The PDK used here is ASAP7 with modified .lib files: the timing, capacitance and power values were changed, while the .lef, .gds and wire RC files are unchanged. All results below are for the modified .lib, and differ from what the original PDK gives.

### config.mk
export PLATFORM = asap7
export DESIGN_NAME = i2c_bus_mon
export DESIGN_NICKNAME = d
export VERILOG_FILES = /design/src/rtl/i2c_bus_mon.sv
export SDC_FILE = /design/constraint.sdc
export NUM_CORES = 1
export LEC_CHECK = 0
export BC_NLDM_LIB_FILES = /design/modified/asap7sc7p5t_AO_RVT_FF_nldm_211120.lib /design/modified/asap7sc7p5t_INVBUF_RVT_FF_nldm_220122.lib /design/modified/asap7sc7p5t_OA_RVT_FF_nldm_211120.lib /design/modified/asap7sc7p5t_SIMPLE_RVT_FF_nldm_211120.lib /design/modified/asap7sc7p5t_SEQ_RVT_FF_nldm_220123.lib
export BUFFER_PORTS_ARGS = -buffer_cell BUFx2_ASAP7_75t_R
export CORE_MARGIN = 1
export CORE_UTILIZATION = 35
export CORNER = BC
export DETAILED_ROUTE_END_ITERATION = 16
export GPL_TIMING_DRIVEN = 0
export PLACE_DENSITY_LB_ADDON = 0.25
export SYNTH_ARGS = -nofsm -noshare
export SYNTH_HDL_FRONTEND = slang
export SYNTH_SLANG_ARGS = --single-unit
### constraint.sdc
# times in ps, capacitances in fF
create_clock -name clk -period 515 [get_ports clk]
set_input_delay 51.5 -clock clk [delete_from_list [all_inputs] [get_ports clk]]
set_output_delay 51.5 -clock clk [all_outputs]
set_load 1 [all_outputs]
### src/rtl/i2c_bus_mon.sv
// i2c_bus_mon: synchronise, de-glitch and decode raw I2C SCL/SDA pad inputs
// Ports:
//   clk, rst (async, active-low)     clock and reset
//   scl_in, sda_in                   raw asynchronous pad inputs
//   tmo_limit [TMO_W-1:0]            stuck-low limit in clk cycles, 0 disables
//   clr                              clears stuck_scl/stuck_sda
//   scl_f, sda_f                     filtered line levels
//   scl_rise, scl_fall               one-cycle SCL edge pulses
//   start_det, stop_det              one-cycle START/STOP pulses
//   busy                             bus held between START and STOP
//   stuck_scl, stuck_sda             sticky stuck-low flags
module i2c_bus_mon #(
    parameter int SYNC_STAGES = 2,
    parameter int FILT_LEN    = 4,
    parameter int TMO_W       = 16
) (
    input  logic             clk,
    input  logic             rst,
    input  logic             scl_in,
    input  logic             sda_in,
    input  logic [TMO_W-1:0] tmo_limit,
    input  logic             clr,
    output logic             scl_f,
    output logic             sda_f,
    output logic             scl_rise,
    output logic             scl_fall,
    output logic             start_det,
    output logic             stop_det,
    output logic             busy,
    output logic             stuck_scl,
    output logic             stuck_sda
);
    localparam int CW = FILT_LEN > 1 ? $clog2(FILT_LEN) : 1;
    localparam logic [CW-1:0] CMAX = CW'(FILT_LEN - 1);

    logic [SYNC_STAGES-1:0] scl_sync, sda_sync;
    logic [CW-1:0]          scl_cnt, sda_cnt;
    logic [TMO_W-1:0]       scl_low, sda_low;
    logic                   scl_d, sda_d;
    logic                   s_scl, s_sda;

    assign s_scl = scl_sync[SYNC_STAGES-1];
    assign s_sda = sda_sync[SYNC_STAGES-1];

    // Edge and condition decode uses only registered levels, so every pulse is glitch-free
    assign scl_rise  = scl_f & ~scl_d;
    assign scl_fall  = ~scl_f & scl_d;
    assign start_det = scl_f & scl_d & sda_d & ~sda_f;
    assign stop_det  = scl_f & scl_d & ~sda_d & sda_f;

    always_ff @(posedge clk or negedge rst) begin
        if (!rst) begin
            scl_sync  <= '1;
            sda_sync  <= '1;
            scl_cnt   <= '0;
            sda_cnt   <= '0;
            scl_f     <= 1'b1;
            sda_f     <= 1'b1;
            scl_d     <= 1'b1;
            sda_d     <= 1'b1;
            scl_low   <= '0;
            sda_low   <= '0;
            busy      <= 1'b0;
            stuck_scl <= 1'b0;
            stuck_sda <= 1'b0;
        end else begin
            scl_sync  <= {scl_sync[SYNC_STAGES-2:0], scl_in};
            sda_sync  <= {sda_sync[SYNC_STAGES-2:0], sda_in};
            // A level change is accepted only after FILT_LEN consecutive differing samples
            scl_cnt   <= (s_scl == scl_f || scl_cnt == CMAX) ? '0 : scl_cnt + 1'b1;
            sda_cnt   <= (s_sda == sda_f || sda_cnt == CMAX) ? '0 : sda_cnt + 1'b1;
            scl_f     <= (s_scl != scl_f && scl_cnt == CMAX) ? s_scl : scl_f;
            sda_f     <= (s_sda != sda_f && sda_cnt == CMAX) ? s_sda : sda_f;
            scl_d     <= scl_f;
            sda_d     <= sda_f;
            scl_low   <= scl_f ? '0 : (&scl_low ? scl_low : scl_low + 1'b1);
            sda_low   <= sda_f ? '0 : (&sda_low ? sda_low : sda_low + 1'b1);
            busy      <= start_det ? 1'b1 : stop_det ? 1'b0 : busy;
            // clr wins for one cycle; a still-true condition re-arms the flag next cycle
            stuck_scl <= clr ? 1'b0 : (tmo_limit != '0 && scl_low >= tmo_limit) ? 1'b1 : stuck_scl;
            stuck_sda <= clr ? 1'b0 : (tmo_limit != '0 && sda_low >= tmo_limit) ? 1'b1 : stuck_sda;
        end
    end
endmodule

### asap7_excerpts/config.mk
# Excerpt of asap7/config.mk
# A value set with ?= is a default, which the design's own settings replace.
export DONT_USE_CELLS          = *x1p*_ASAP7* *xp*_ASAP7*
export DONT_USE_CELLS          += SDF* ICG*
export IO_PLACER_H             ?= M4
export IO_PLACER_V             ?= M5
export MIN_ROUTING_LAYER       ?= M2
export MIN_CLK_ROUTING_LAYER   ?= M4
export MAX_ROUTING_LAYER       ?= M7
### asap7_excerpts/tech.lef
# Excerpt of asap7/lef/asap7_tech_1x_201209.lef
LAYER M2
  TYPE ROUTING ;
  DIRECTION HORIZONTAL ;
  WIDTH 0.018 ;
  PITCH 0.045 0.036 ;
END M2
LAYER M3
  TYPE ROUTING ;
  DIRECTION VERTICAL ;
  PITCH 0.036 ;
  WIDTH 0.018 ;
END M3
LAYER M4
  TYPE ROUTING ;
  DIRECTION HORIZONTAL ;
  PITCH 0.048 ;
  WIDTH 0.024 ;
END M4
LAYER M5
  TYPE ROUTING ;
  DIRECTION VERTICAL ;
  PITCH 0.048 ;
  WIDTH 0.024 ;
END M5
LAYER M6
  TYPE ROUTING ;
  DIRECTION HORIZONTAL ;
  PITCH 0.064 ;
  WIDTH 0.032 ;
END M6
LAYER M7
  TYPE ROUTING ;
  DIRECTION VERTICAL ;
  PITCH 0.064 ;
  WIDTH 0.032 ;
  TYPE ROUTING ;
  DIRECTION VERTICAL ;
END M7
# Excerpt of asap7/lef/asap7sc7p5t_28_R_1x_220121a.lef
SITE asap7sc7p5t
  CLASS CORE ;
  SIZE 0.054 BY 0.270 ;
END asap7sc7p5t
### asap7_excerpts/setRC.tcl
# Excerpt of asap7/setRC.tcl
# kohm/um and fF/um, for estimates until the routed wires are extracted.
set_layer_rc -layer M2 -resistance 4.62311E-02 -capacitance 1.84542E-01
set_layer_rc -layer M3 -resistance 3.63251E-02 -capacitance 1.53955E-01
set_layer_rc -layer M4 -resistance 2.03083E-02 -capacitance 1.89434E-01
set_layer_rc -layer M5 -resistance 1.93005E-02 -capacitance 1.71593E-01
set_layer_rc -layer M6 -resistance 1.18619E-02 -capacitance 1.76146E-01
set_layer_rc -layer M7 -resistance 1.25311E-02 -capacitance 1.47030E-01
set_wire_rc -signal -resistance 3.23151E-02 -capacitance 1.73323E-01
set_wire_rc -clock -resistance 5.13971E-02 -capacitance 1.44549E-01
### asap7_excerpts/modified/cells.lib
/* Modified .lib (not the original ASAP7 values) */
/* An excerpt, not the whole library; the values are the modified ones that the flow read. Cells:
   for some kinds of gate, the type with the most total area after synthesis of run 1. Some cells of
   the worst setup path after synthesis of run 1 are included. Some of that path's arcs have their
   delay table, with only the index points near the path's slews and loads. The other tables are
   samples, cut to their first index points. Units and nominal conditions, the same in each file,
   are given once. Everything else is left out. */
/* /design/modified/asap7sc7p5t_AO_RVT_FF_nldm_211120.lib (modified) */
library (asap7sc7p5t_AO_RVT_FF_nldm_211120) {
  delay_model : table_lookup;
  capacitive_load_unit (1,ff);
  leakage_power_unit : "1pW";
  time_unit : "1ps";
  voltage_unit : "1V";
  nom_voltage : 0.77;
  lu_table_template (delay_template_7x7_x1) {
    variable_1 : input_net_transition;
    variable_2 : total_output_net_capacitance;
  }
  cell (AOI211x1_ASAP7_75t_R) {
    area : 0.17496;
    leakage_power () {
      value : 30.1385;
    }
    pin (Y) {
      direction : output;
      function : "(!A1 * !B * !C) + (!A2 * !B * !C)";
      timing () {
        related_pin : "A1";
        timing_sense : negative_unate;
        timing_type : combinational;
        cell_rise (delay_template_7x7_x1) {
          index_1 ("5, 10");
          index_2 ("0.72, 1.44");
          values ( \
            "8.85652, 11.3915", \
            "9.82321, 12.3699" \
          );
        }
      }
    }
    pin (A1) {
      direction : input;
      capacitance : 1.06229;
    }
    pin (A2) {
      direction : input;
      capacitance : 1.15652;
    }
    pin (B) {
      direction : input;
      capacitance : 1.13108;
    }
    pin (C) {
      direction : input;
      capacitance : 1.22923;
    }
  }
}
/* /design/modified/asap7sc7p5t_INVBUF_RVT_FF_nldm_220122.lib (modified) */
library (asap7sc7p5t_INVBUF_RVT_FF_nldm_211120) {
  lu_table_template (delay_template_7x7_x1) {
    variable_1 : input_net_transition;
    variable_2 : total_output_net_capacitance;
  }
  power_lut_template (power_template_7x7_x1) {
    variable_1 : input_transition_time;
    variable_2 : total_output_net_capacitance;
  }
  cell (BUFx2_ASAP7_75t_R) {
    area : 0.0729;
    leakage_power () {
      value : 53.9267;
    }
    pin (Y) {
      direction : output;
      function : "A";
      timing () {
        related_pin : "A";
        timing_sense : positive_unate;
        timing_type : combinational;
        cell_rise (delay_template_7x7_x1) {
          index_1 ("5, 10");
          index_2 ("2.88, 5.76, 11.52");
          values ( \
            "17.5691, 22.3264, 31.328", \
            "19.351, 24.1112, 33.1112" \
          );
        }
      }
      internal_power () {
        related_pin : "A";
        rise_power (power_template_7x7_x1) {
          index_1 ("5, 10");
          index_2 ("1.44, 2.88, 5.76");
          values ( \
            "0.220801, 0.230877, 0.241572", \
            "0.214192, 0.222966, 0.233147" \
          );
        }
      }
    }
    pin (A) {
      direction : input;
      capacitance : 0.450093;
    }
  }
  cell (INVx1_ASAP7_75t_R) {
    area : 0.04374;
    leakage_power () {
      value : 26.093;
    }
    pin (Y) {
      direction : output;
      function : "!A";
      timing () {
        related_pin : "A";
        timing_sense : negative_unate;
        timing_type : combinational;
        cell_rise (delay_template_7x7_x1) {
          index_1 ("5, 10, 20");
          index_2 ("0.72, 1.44");
          values ( \
            "6.33211, 8.73981", \
            "8.13408, 10.7901", \
            "10.6842, 14.2122" \
          );
        }
      }
    }
    pin (A) {
      direction : input;
      capacitance : 0.540136;
    }
  }
}
/* /design/modified/asap7sc7p5t_OA_RVT_FF_nldm_211120.lib (modified) */
library (asap7sc7p5t_OA_RVT_FF_nldm_211120) {
  lu_table_template (delay_template_7x7_x1) {
    variable_1 : input_net_transition;
    variable_2 : total_output_net_capacitance;
  }
  power_lut_template (power_template_7x7_x1) {
    variable_1 : input_transition_time;
    variable_2 : total_output_net_capacitance;
  }
  cell (OA211x2_ASAP7_75t_R) {
    area : 0.11664;
    leakage_power () {
      value : 76.909;
    }
    pin (Y) {
      direction : output;
      function : "(A1 * B * C) + (A2 * B * C)";
      timing () {
        related_pin : "A2";
        timing_sense : positive_unate;
        timing_type : combinational;
        cell_rise (delay_template_7x7_x1) {
          index_1 ("5, 10");
          index_2 ("1.44, 2.88");
          values ( \
            "27.6102, 31.8517", \
            "29.3648, 33.5416" \
          );
        }
      }
      internal_power () {
        related_pin : "C";
        when : "(!A1 * A2 * B)";
        rise_power (power_template_7x7_x1) {
          index_1 ("5, 10");
          index_2 ("1.44, 2.88, 5.76");
          values ( \
            "0.3749, 0.384701, 0.399785", \
            "0.371423, 0.380892, 0.396107" \
          );
        }
      }
    }
    pin (A1) {
      direction : input;
      capacitance : 0.492461;
    }
    pin (A2) {
      direction : input;
      capacitance : 0.519081;
    }
    pin (B) {
      direction : input;
      capacitance : 0.397685;
    }
    pin (C) {
      direction : input;
      capacitance : 0.407008;
    }
  }
}
/* /design/modified/asap7sc7p5t_SIMPLE_RVT_FF_nldm_211120.lib (modified) */
library (asap7sc7p5t_SIMPLE_RVT_FF_nldm_250407) {
  lu_table_template (delay_template_7x7) {
    variable_1 : input_net_transition;
    variable_2 : total_output_net_capacitance;
  }
  cell (AND2x2_ASAP7_75t_R) {
    area : 0.08748;
    cell_leakage_power : 79.5089;
    leakage_power () {
      value : 79.5089;
    }
    pin (Y) {
      direction : output;
      function : "(A * B)";
    }
    pin (A) {
      direction : input;
      capacitance : 0.458077;
    }
    pin (B) {
      direction : input;
      capacitance : 0.467379;
    }
  }
  cell (AND5x1_ASAP7_75t_R) {
    area : 0.11664;
    pin (Y) {
      direction : output;
      function : "(A * B * C * D * E)";
      timing () {
        related_pin : "D";
        timing_sense : positive_unate;
        timing_type : combinational;
        cell_rise (delay_template_7x7) {
          index_1 ("5, 10, 20");
          index_2 ("5.76, 11.52");
          values ( \
            "55.7941, 76.4868", \
            "56.7875, 77.5005", \
            "58.5087, 79.1954" \
          );
        }
      }
    }
    pin (A) {
      direction : input;
      capacitance : 0.458283;
    }
    pin (B) {
      direction : input;
      capacitance : 0.422042;
    }
    pin (C) {
      direction : input;
      capacitance : 0.420897;
    }
    pin (D) {
      direction : input;
      capacitance : 0.420636;
    }
    pin (E) {
      direction : input;
      capacitance : 0.453928;
    }
  }
  cell (MAJx2_ASAP7_75t_R) {
    area : 0.13122;
    cell_leakage_power : 83.4013;
    leakage_power () {
      value : 83.4013;
    }
    pin (Y) {
      direction : output;
      function : "(A * B) + (A * C) + (B * C)";
      timing () {
        related_pin : "A";
        timing_sense : positive_unate;
        timing_type : combinational;
        cell_rise (delay_template_7x7) {
          index_1 ("5, 10, 20");
          index_2 ("1.44, 2.88, 5.76");
          values ( \
            "20.7648, 23.9774, 29.4732", \
            "22.5695, 25.7771, 31.2595", \
            "26.1394, 29.3375, 34.8072" \
          );
        }
      }
    }
    pin (A) {
      direction : input;
      capacitance : 0.719497;
    }
    pin (B) {
      direction : input;
      capacitance : 1.36326;
    }
    pin (C) {
      direction : input;
      capacitance : 1.174;
    }
  }
  cell (NAND2x1_ASAP7_75t_R) {
    area : 0.08748;
    cell_leakage_power : 46.0044;
    leakage_power () {
      value : 46.0044;
    }
    pin (Y) {
      direction : output;
      function : "(!A) + (!B)";
      timing () {
        related_pin : "A";
        timing_sense : negative_unate;
        timing_type : combinational;
        cell_rise (delay_template_7x7) {
          index_1 ("5, 10");
          index_2 ("0.72, 1.44, 2.88");
          values ( \
            "6.9019, 8.68391, 12.1479", \
            "8.36064, 10.1533, 13.6409" \
          );
        }
      }
    }
    pin (A) {
      direction : input;
      capacitance : 0.981872;
    }
    pin (B) {
      direction : input;
      capacitance : 0.9833;
    }
  }
  cell (NOR2x1_ASAP7_75t_R) {
    area : 0.08748;
    cell_leakage_power : 25.2301;
    leakage_power () {
      value : 25.2301;
    }
    pin (Y) {
      direction : output;
      function : "(!A * !B)";
      timing () {
        related_pin : "A";
        timing_sense : negative_unate;
        timing_type : combinational;
        cell_rise (delay_template_7x7) {
          index_1 ("5, 10, 20");
          index_2 ("0.72, 1.44, 2.88");
          values ( \
            "6.86443, 8.7756, 12.5136", \
            "8.09743, 10.0696, 13.8263", \
            "9.68593, 12.0373, 16.2116" \
          );
        }
      }
    }
    pin (A) {
      direction : input;
      capacitance : 1.14391;
    }
    pin (B) {
      direction : input;
      capacitance : 1.1594;
    }
  }
  cell (OR3x1_ASAP7_75t_R) {
    area : 0.08748;
    cell_leakage_power : 33.4911;
    leakage_power () {
      value : 33.4911;
    }
    pin (Y) {
      direction : output;
      function : "(A) + (B) + (C)";
      timing () {
        related_pin : "A";
        timing_sense : positive_unate;
        timing_type : combinational;
        cell_rise (delay_template_7x7) {
          index_1 ("5, 10");
          index_2 ("0.72, 1.44, 2.88");
          values ( \
            "8.88712, 10.7388, 14.2096", \
            "10.1391, 11.9931, 15.4705" \
          );
        }
      }
    }
    pin (A) {
      direction : input;
      capacitance : 0.647158;
    }
    pin (B) {
      direction : input;
      capacitance : 0.607055;
    }
    pin (C) {
      direction : input;
      capacitance : 0.639805;
    }
  }
  cell (TIEHIx1_ASAP7_75t_R) {
    area : 0.04374;
    cell_leakage_power : 0.830252;
    leakage_power () {
      value : 0.830252;
    }
    pin (H) {
      direction : output;
      function : "1";
    }
  }
  cell (XNOR2x2_ASAP7_75t_R) {
    area : 0.16038;
    cell_leakage_power : 72.5516;
    leakage_power () {
      value : 72.5516;
    }
    pin (Y) {
      direction : output;
      function : "(A * B) + (!A * !B)";
    }
    pin (A) {
      direction : input;
      capacitance : 1.09306;
    }
    pin (B) {
      direction : input;
      capacitance : 1.02448;
    }
  }
  cell (XOR2x2_ASAP7_75t_R) {
    area : 0.16038;
    pin (Y) {
      direction : output;
      function : "(A * !B) + (!A * B)";
      timing () {
        related_pin : "B";
        timing_sense : non_unate;
        timing_type : combinational;
        cell_rise (delay_template_7x7) {
          index_1 ("10, 20, 40");
          index_2 ("1.44, 2.88");
          values ( \
            "37.8342, 41.7465", \
            "42.2449, 46.1538", \
            "48.8438, 52.7353" \
          );
        }
      }
    }
    pin (A) {
      direction : input;
      capacitance : 1.00578;
    }
    pin (B) {
      direction : input;
      capacitance : 1.09256;
    }
  }
}
/* /design/modified/asap7sc7p5t_SEQ_RVT_FF_nldm_220123.lib (modified) */
library (asap7sc7p5t_SEQ_RVT_FF_nldm_220123) {
  lu_table_template (delay_template_7x7) {
    variable_1 : input_net_transition;
    variable_2 : total_output_net_capacitance;
  }
  power_lut_template (passive_power_template_7x1) {
    variable_1 : input_transition_time;
  }
  cell (DFFASRHQNx1_ASAP7_75t_R) {
    area : 0.37908;
    leakage_power () {
      value : 179.231;
    }
    pin (QN) {
      direction : output;
      function : "IQN";
      timing () {
        related_pin : "CLK";
        timing_sense : non_unate;
        timing_type : rising_edge;
        cell_rise (delay_template_7x7) {
          index_1 ("5, 10, 20");
          index_2 ("0.72, 1.44, 2.88");
          values ( \
            "39.1605, 42.9043, 49.0837", \
            "40.7665, 44.5211, 50.7034", \
            "43.6368, 47.3918, 53.5736" \
          );
        }
      }
    }
    pin (CLK) {
      direction : input;
      capacitance : 0.503152;
      internal_power () {
        when : "(!D * !RESETN * !SETN * !QN)";
        rise_power (passive_power_template_7x1) {
          index_1 ("5, 10");
          values ( \
            "0.485025, 0.478007" \
          );
        }
      }
    }
    pin (D) {
      direction : input;
      capacitance : 0.623429;
    }
    pin (RESETN) {
      direction : input;
      capacitance : 0.802909;
    }
    pin (SETN) {
      direction : input;
      capacitance : 1.16446;
    }
    ff (IQN,IQNN) {
      clear : "!SETN";
      clocked_on : "CLK";
      next_state : "!D";
      preset : "!RESETN";
    }
  }
}
(results with the modified .lib)
# [Word-level counts from Yosys, hierarchy flattened]
# Index checks and enable logic that the tools add are counted.
# Widths: inputs -> output; s select.
[op_classes] reduce_logical=12 bitwise=11 eq_ne=8 n_lt_le_gt_ge=2 muxes=12 addsub=4
[op_table] op="$mux 16" count=4
[op_table] op="$add 16x1->16 const B" count=2
[op_table] op="$ge 16x16->1" count=2
[op_table] op="$reduce_and 16->1" count=2
[op_table] op="$reduce_bool 16->1" count=1
[op_table] op="$and 1x1->1" count=7
[op_table] op="$mux 1" count=6
[op_table] op="$reduce_bool 2->1" count=3
[op_table] op="$add 2x1->2 const B" count=2
[op_table] op="$eq 2x2->1 const B" count=2
[op_table] op="$logic_and 1x1->1" count=4
[op_table] op="$mux 2" count=2
[op_table] op="$ne 2x2->1 const B" count=2
[op_table] op="$not 1->1" count=4
[op_table] op="$eq 1x1->1" count=2
[op_table] op="$logic_or 1x1->1" count=2
[op_table] op="$ne 1x1->1" count=2
[totals] in_bits=21 regBits=47 elab_cells=62

# [Longest topological paths before layout]
# Gate-level depths: netlist of run 1.
[depth] word_depth=5 ltp_mapped=8 mapped_depth_nobuf=5

# [Worst setup path before layout of run 1]
# Ideal clock, no wire load.
[synth_timing] path_kind="input port to flip-flop" start="input tmo_limit[4]" end="register stuck_sda" setup_ps=15.9 n_path_buf=1 slack_ps=270.7 cell_stages=6 arrival_ps=228.4 cell_sequence="BUFx2 > XOR2x2 > AND5x1 > OA21x2 > OA211x2 > OA31x2"
[synth_between] elab_chain_len=3
[synth_rtl] element="start, declared" line="21" text="input logic [TMO_W-1:0] tmo_limit,"
[synth_rtl] element="$ge 16x16->1 / $reduce_bool 16->1 (equally long branches)" line="81" text="stuck_sda <= clr ? 1'b0 : (tmo_limit != '0 && sda_low >= tmo_limit) ? 1'b1 : stuck_sda;"
[synth_rtl] element="$logic_and 1x1->1 (*)" line="81"
[synth_rtl] element="$reduce_bool 2->1 (no source line) (*)"
[synth_rtl] element="end signal, assigned" line="81"
[synth_rtl] element="end, declared" line="31" text="output logic stuck_sda"
# Every way passes the cells marked *; elsewhere a longest branch is shown, timed or not.
# A chain may end at the register's enable or synchronous reset.

# [Final worst setup path of run 1]
[layout_timing] start="register sda_f" end="output stop_det"
[layout_between] elab_chain_len=1
[layout_rtl] element="start, declared" line="24" text="output logic sda_f,"
[layout_rtl] element="start signal, assigned" line="73" text="sda_f <= (s_sda != sda_f && sda_cnt == CMAX) ? s_sda : sda_f;"
[layout_rtl] element="$and 1x1->1" line="49" text="assign stop_det = scl_f & scl_d & ~sda_d & sda_f;"
[layout_rtl] element="end, declared" line="28" text="output logic stop_det,"
# Every way passes these cells.

# [Use of the excerpt's cells after synthesis of run 1]
[synth_cells_by_type] lib_cell="DFFASRHQNx1" count=47 total_area_um2=17.817
[synth_cells_by_type] lib_cell="BUFx2" count=26 total_area_um2=1.895
[synth_cells_by_type] lib_cell="OA211x2" count=16 total_area_um2=1.866
[synth_cells_by_type] lib_cell="XNOR2x2" count=11 total_area_um2=1.764
[synth_cells_by_type] lib_cell="OR3x1" count=18 total_area_um2=1.575
[synth_cells_by_type] lib_cell="NOR2x1" count=17 total_area_um2=1.487
[synth_cells_by_type] lib_cell="XOR2x2" count=9 total_area_um2=1.443
[synth_cells_by_type] lib_cell="AOI211x1" count=8 total_area_um2=1.400
[synth_cells_by_type] lib_cell="AND2x2" count=12 total_area_um2=1.050
[synth_cells_by_type] lib_cell="INVx1" count=24 total_area_um2=1.050
[synth_cells_by_type] lib_cell="NAND2x1" count=12 total_area_um2=1.050
[synth_cells_by_type] lib_cell="MAJx2" count=5 total_area_um2=0.656
[synth_cells_by_type] lib_cell="AND5x1" count=1 total_area_um2=0.117
[synth_cells_by_type] lib_cell="TIEHIx1" count=1 total_area_um2=0.044
[synth_cells_by_type] lib_cell="other types (25)" count=113 total_area_um2=12.758
[synth_cells_by_type] lib_cell="total" count=320 total_area_um2=45.971

# [Slew, load and delay along the worst setup path after synthesis of run 1]
# Ideal clock, no wire load.
[synth_path_start] path_kind="input port to flip-flop" input_arrival_ps=51.5
[synth_arcs] lib_cell="BUFx2" arc="A to Y" edge_in_out="rise to rise" input_transition_ps=0.0 fanout=5 load_cap_fF=4.09 cell_delay_ps=17.8 out_arrival_ps=69.3
[synth_arcs] lib_cell="XOR2x2" arc="B to Y" edge_in_out="rise to rise" input_transition_ps=17.6 fanout=1 load_cap_fF=0.42 cell_delay_ps=38.4 out_arrival_ps=107.7
[synth_arcs] lib_cell="AND5x1" arc="D to Y" edge_in_out="rise to rise" input_transition_ps=9.2 fanout=1 load_cap_fF=0.58 cell_delay_ps=38.0 out_arrival_ps=145.7
[synth_arcs] lib_cell="OA21x2" arc="B to Y" edge_in_out="rise to rise" input_transition_ps=15.0 fanout=1 load_cap_fF=0.52 cell_delay_ps=23.9 out_arrival_ps=169.6
[synth_arcs] lib_cell="OA211x2" arc="A2 to Y" edge_in_out="rise to rise" input_transition_ps=9.0 fanout=1 load_cap_fF=0.87 cell_delay_ps=27.4 out_arrival_ps=197.0
[synth_arcs] lib_cell="OA31x2" arc="A1 to Y" edge_in_out="rise to rise" input_transition_ps=12.4 fanout=1 load_cap_fF=0.62 cell_delay_ps=31.4 out_arrival_ps=228.4
[synth_capture] arrival_ps=228.4 t_required_ps=499.1 slack_ps=270.7

(results with the modified .lib)
==> impl_metrics.tcl, run 1 <==
set metrics [dict create \
    share_of_synthesized_area_occupied_by_flip_flops_and_latches_pct 38.8 \
    post_synth_xor_area_fraction_pct 7.36 \
    timing.max_slew.rel_slack_pct 39.3 \
    layout.cells.most_common_list "BUFx2 (47), DFFASRHQNx1 (47), TIEHIx1 (47), INVx1 (24), OR3x1 (18)" \
    die_w_um 13.5 \
    reg_clk_slew_reported_paths_ps 25 \
    critical_path_arrival_ps 221 \
    dpl_worst_slack_ps 261 \
    chip_height_um 13.5 \
    clk-insertion-delay-late_ps 50 \
    drt_iter0_drc 61 \
    synth.ff_latch_count 47 \
    core_area_um2 129 \
    share_of_final_layout_standard_cells_stronger_than_drive_strength_1_pct 38.5 \
    synthSimpleGateAreaFrac_pct 22.3 \
    clk_root_buffer_cell "BUFx4" \
    static-leakage-power_nw 18.9 \
    avgViaCountPerCell 6.51 \
    critPathMaxFanout 7 \
    finalNetCount 415 \
    power-per-cell-area_nw_per_um2 7520 \
    final-setup-viol-count 0 \
    worst_ir_drop_vdd_uv 1950 \
    final_min_period_over_clock_period_pct 52.8 \
    h_tree_levels 2 \
    setup.worst_path.end_class "primary output" \
    max_cap_viol_count 0 \
    synth_comb_area_leader "simple AND/OR/NAND/NOR gates" \
    finalHoldViolCount 0 \
    startpoint_type "register" \
    ctsLongestPathBuffers 2 \
    whs_path_depth 2 \
    rsz0062_at_grt "no" \
    rr_worst_depth 7 \
    grt_max_degree 48 \
    track_usage_pct 6.19 \
    timing.setup.critical_path_class "register to primary output" \
    netlist_area_um2 46.0 \
    wl_m4_um 70 \
    route.detailed.drc 0 \
    layout.filler_cells 667 \
    layout_min_cycle_time_ps 272 \
    wl_m2_um 376 \
    portBuffers 19 \
    dr_total_vias 3118 \
    run_status "complete, no violations" \
    worst_ep_required_time_ps 464 \
    synth_area_per_cell_um2 0.144 \
    grt_overflow_total 0 \
    setup-tns-final_ps 0 \
    first_global_vias 2965 \
    arithmetic_cell_share_of_the_synthesized_area_counting_full_adders_half_adders_and_majority_gates_pct 1.43 \
    setup_slack_ps 243 \
    synthesis.yosys.warnings 1 \
    grt_pass1_wl_um 1440 \
    antenna_cells_inserted 0 \
    postLayoutCellArea_um2 52.7 \
    syn-instance-count 320 \
    post_dp_cell_area_um2 51.8 \
    ant_nets 0 \
    fin_worst_skew_ps 3.62 \
    clock-sinks 47 \
    tritoncts "built" \
    synth-compound-area-share_pct 20.8 \
    total_length_of_routed_wires_um 869 \
    cts_buffers 5 \
    hold_path.class "input pin to register" \
    fp.dieArea_um2 181 \
    drt_pre_antenna_iters 3 \
    io_pins 30 \
    fmaxAchievable_ghz 3.68 \
    gp_congestion 0.535 \
    timing_worst_slew_pin_value_ps 194 \
    dr.max_layer_used "M5" \
    initial_core_util_pct 35.6 \
    detailed_place_hpwl_um 642 \
    synth_cell_type_count 39 \
    wl_per_cell_um 1.81 \
    placementRows 42 \
    cts.repair_timing.setup_buffer_count 0 \
    area_growth_from_synthesis_to_layout_pct 14.6 \
    m3WireLength_um 407 \
    slew_viol_final 0 \
]
[synth_stat cells (all sizes together)]
master	n	area, um2
MAJ	5	0.656
AND2	12	1.05
AND4	2	0.204
AOI211	8	1.40
AO31	1	0.233
NOR3	2	0.321
OR4	15	1.59
OA211	16	1.87
AO21	11	0.962
OR5	6	0.700
AOI21	6	0.700
XOR2	9	1.44
OR2	12	1.08
TIEHI	1	0.0437
AND3	11	0.962
AO221	1	0.146
XNOR2	12	1.94
OA31	1	0.219
OA22	2	0.292
INV	24	1.05
OA21	13	1.33
BUF	36	3.21
OR3	19	1.71
OAI21	11	1.28
OAI22	4	0.583
DFFASRHQN	47	17.8
AO22	1	0.131
NAND2	12	1.05
NOR2	17	1.49
AOI221	2	0.408
AND5	1	0.117
[flip-flops by register name, indices dropped and copies added, names as in the netlist]
name / count
scl_low: 16
sda_low: 16
scl_cnt: 2
scl_sync: 2
sda_cnt: 2
sda_sync: 2
busy: 1
scl_d: 1
scl_f: 1
sda_d: 1
sda_f: 1
stuck_scl: 1
stuck_sda: 1
[metal layers]
layer	up-vias	global-route usage [%]
M6	0	0
M3	124	11.8
M5	0	1.51
M2	1778	14.9
M7	-	0
M4	11	2.17
M1	1205	-
[stage by stage]
| stage | util, % | total power [mW] | std cells | hold WS, ps |
|---|---|---|---|---|
| 5_1_grt | 40.8 | 0.412 | 479 | 8.76 |
| 3_3_place_gp | 40.1 | 0.328 | 469 | 34.4 |
| 6_report | 40.8 | 0.396 | 479 | 11.4 |
| 4_1_cts | 40.8 | 0.400 | 479 | 9.97 |
| 3_5_place_dp | 40.1 | 0.329 | 469 | 34.5 |
| 2_1_floorplan | - | 0.300 | 366 | 24.2 |
[worst paths after layout]
kind                        startpoint          end  slack [ps]
hold / removal                  sda_in  sda_sync[0]          11
hold reg to reg            sda_sync[0]  sda_sync[1]          34
min in group asynchronous          rst   scl_cnt[0]          42
setup / recovery                 sda_f     stop_det         243
max in group asynchronous          rst        sda_f         406
setup reg to reg            scl_low[2]   scl_low[4]         254
[power breakdown]
| group | internal, mW | switching (mW) |
|---|---|---|
| registers | 0.176 | 0.0183 |
| clock network | 0.0260 | 0.0461 |
| logic | 0.0671 | 0.0628 |
[layout make-up]
| class | instances | area, um2 | share of cell area [%] |
|---|---|---|---|
| Multi-Input combinational cell | 212 | 23.9 | 45.3 |
| Sequential cell | 47 | 17.8 | 33.8 |
| Buffer | 36 | 3.21 | 6.09 |
| Tap cell | 84 | 2.45 | 4.65 |
| Tie cell | 47 | 2.06 | 3.90 |
| Timing Repair Buffer | 21 | 1.53 | 2.91 |
| Inverter | 24 | 1.05 | 1.99 |
| Clock buffer | 5 | 0.510 | 0.968 |
| Clock inverter | 3 | 0.219 | 0.415 |
[kinds of logic after synthesis]
kind of cell / after synthesis
AND/OR/NAND/NOR: 109
buffers and inverters: 60
AO/OA/AOI/OAI: 77
other: 1
flip-flops: 47
adder cells (fa/ha/maj): 5
XOR/XNOR: 21
[worst max-delay path: stages (launching register included)]
cell,delay (ps)
DFFASRHQNx1,43
BUFx2,25
INVx1,36
AND3x1,32
BUFx2,18
BUFx2,16
[timing repair]
item,4_1_cts,5_1_grt
hold buffers,2,0
resized for setup,0,0
hold endpoints to repair,2,0
Power figures use the tool's default switching activity.
==> run 2, diff against run 1 <==
clock period = 280 ps   (was 515 ps; I/O delays follow)
(results with the modified .lib)
==> run 2 against run 1 <==
Net effect: total power up 84%; worst setup slack worse by 220 ps; first-iteration DRC count down 8.2%; count of clock-buffer cells in the layout unchanged; flip-flop and latch count unchanged; via count up 0.55%; sequential power up 84%; combinational power up 85%; core utilization up 0.23 points; register-to-register slack worse by 240 ps; die area unchanged; wire length up 0.46%; largest power group unchanged.
==> impl_metrics.tcl, run 2 (synthesized netlist as in run 1, its figures left out) <==
set metrics [dict create \
    layout.cells.most_common_list "BUFx2 (51), DFFASRHQNx1 (47), TIEHIx1 (47), INVx1 (24), OR3x1 (18)" \
    layout.cells.most_common "BUFx2" \
    fp.dieArea_um2 181 \
    avgViaCountPerCell 6.49 \
    finalNetCount 419 \
    cts_resizes 0 \
    clk_root_buffer_cell "BUFx4" \
    dr_total_vias 3135 \
    initial_core_util_pct 35.6 \
    fin_worst_skew_ps 3.82 \
    clock-sinks 47 \
    layout.filler_cells 667 \
    core_area_um2 129 \
    static-leakage-power_nw 19.0 \
    setup.worst_path.end_class "register" \
    grt_max_degree 48 \
    multi_input_area_um2 23.9 \
    critical-path-max-stage-delay_ps 43 \
    finalHoldViolCount 0 \
    track_usage_pct 6.19 \
    top_delay_family_on_crit_path "simple AND/OR/NAND/NOR gates" \
    share_of_final_layout_standard_cells_stronger_than_drive_strength_1_pct 39.1 \
    grt_pass1_wl_um 1440 \
    setup_slack_ps 18.2 \
    antenna_cells_inserted 0 \
    slew_viol_final 0 \
    seqCellArea_um2 17.8 \
    drt_iter0_drc 56 \
    layout_min_cycle_time_ps 262 \
    critical_path_arrival_ps 298 \
    run_status "complete, no violations" \
    portBuffers 19 \
    startpoint_type "register" \
    setup-tns-final_ps 0 \
    clk-insertion-delay-late_ps 51 \
    path_buf_inv 3 \
    critPathMostFrequentCell "BUFx4f" \
    final-setup-viol-count 0 \
    timing.rr.start "scl_low[2]" \
    chip_height_um 13.5 \
    tritoncts "built" \
    h_tree_levels 2 \
    grt_overflow_total 0 \
    slowest_stage_cell_on_the_critical_path "DFFASRHQNx1" \
    rsz0062_at_grt "no" \
    die_w_um 13.5 \
    timing_worst_slew_pin_value_ps 194 \
    total_length_of_routed_wires_um 873 \
    gp_congestion 0.535 \
    hold_path_startpoint "scl_in" \
    max_cap_viol_count 0 \
    ant_nets 0 \
    worst_ep_required_time_ps 316 \
    dpl_worst_slack_ps 26.4 \
    wl_per_cell_um 1.81 \
    critPathMaxFanout 10 \
    io_pins 30 \
    reg_clk_slew_reported_paths_ps 25 \
    startpoint "scl_low[2]" \
    route.detailed.drc 0 \
    cts_buffers 5 \
    timing.setup.critical_path_class "register to register" \
    area_growth_from_synthesis_to_layout_pct 15.3 \
    power-per-cell-area_nw_per_um2 13800 \
    reg_top3 "scl_low (16), sda_low (16)" \
    crit_path_cells "BUFx2, OR3x1, OR5x1, BUFx4f, NOR3x1, BUFx4f, OA211x2" \
    timing.max_slew.rel_slack_pct 39.4 \
    first_global_vias 2973 \
    placementRows 42 \
    hold_path.class "input pin to register" \
    worst_ir_drop_vdd_uv 3590 \
    detailed_place_hpwl_um 642 \
    drt_pre_antenna_iters 2 \
    ctsLongestPathBuffers 2 \
    fmaxAchievable_ghz 3.82 \
    final_min_period_over_clock_period_pct 93.5 \
]
[run 2: where the power goes]
part           total [mW]  switching, mW  leakage, nW  internal [mW]
Combinational       0.241          0.117         14.0          0.124
Clock               0.133         0.0849        0.353         0.0478
Sequential          0.357         0.0337         4.64          0.324
Total               0.731          0.235         19.0          0.496
[run 2: area by class of cell]
class | count | share of cell area, %
clock inverter | 3 | 0.413
tap | 84 | 4.62
timing repair buffer | 25 | 3.44
multi-input combinational | 212 | 45.0
buffer | 36 | 6.05
inverter | 24 | 1.98
clock buffer | 5 | 0.963
tie | 47 | 3.88
sequential | 47 | 33.6
[run 2: through the flow]
step / cells / cell area, um2 / hold slack [ps] / utilization (%) / power [mW]
3_5_place_dp: 469 / 51.8 / 30.3 / 40.1 / 0.606
4_1_cts: 482 / 52.9 / 0.213 / 41.0 / 0.737
5_1_grt: 483 / 53.0 / 0.466 / 41.0 / 0.759
3_3_place_gp: 469 / 51.8 / 30.4 / 40.1 / 0.603
2_1_floorplan: 366 / 48.0 / 0.661 / - / 0.552
6_report: 483 / 53.0 / 2.91 / 41.0 / 0.731
[run 2: worst min-delay path: stages]
cell,delay [ps]
BUFx2,12
BUFx2,14
BUFx2,14
[run 2: final timing paths]
path | endpoint | slack, ps | depth (start not counted)
setup / recovery | scl_low[4] | 18 | 7
hold reg to reg | sda_sync[1] | 34 | 1
setup reg to reg | scl_low[4] | 18 | 7
min in group asynchronous | scl_low[2] | 18 | 1
hold / removal | scl_sync[0] | 3 | 3
max in group asynchronous | sda_f | 195 | 1
[run 2: what timing repair did]
item,in CTS,in global routing
setup buffers,0,0
endpoints found under the hold margin,3,1
hold buffers,5,1
[run 2: layer usage]
layer | track usage, % | wire (um) | vias up
M7 | 0 | 0 | -
M6 | 0 | 0 | 0
M5 | 1.51 | 14 | 0
M4 | 2.22 | 73 | 11
M3 | 11.8 | 409 | 127
M2 | 14.8 | 375 | 1784
M1 | - | - | 1213
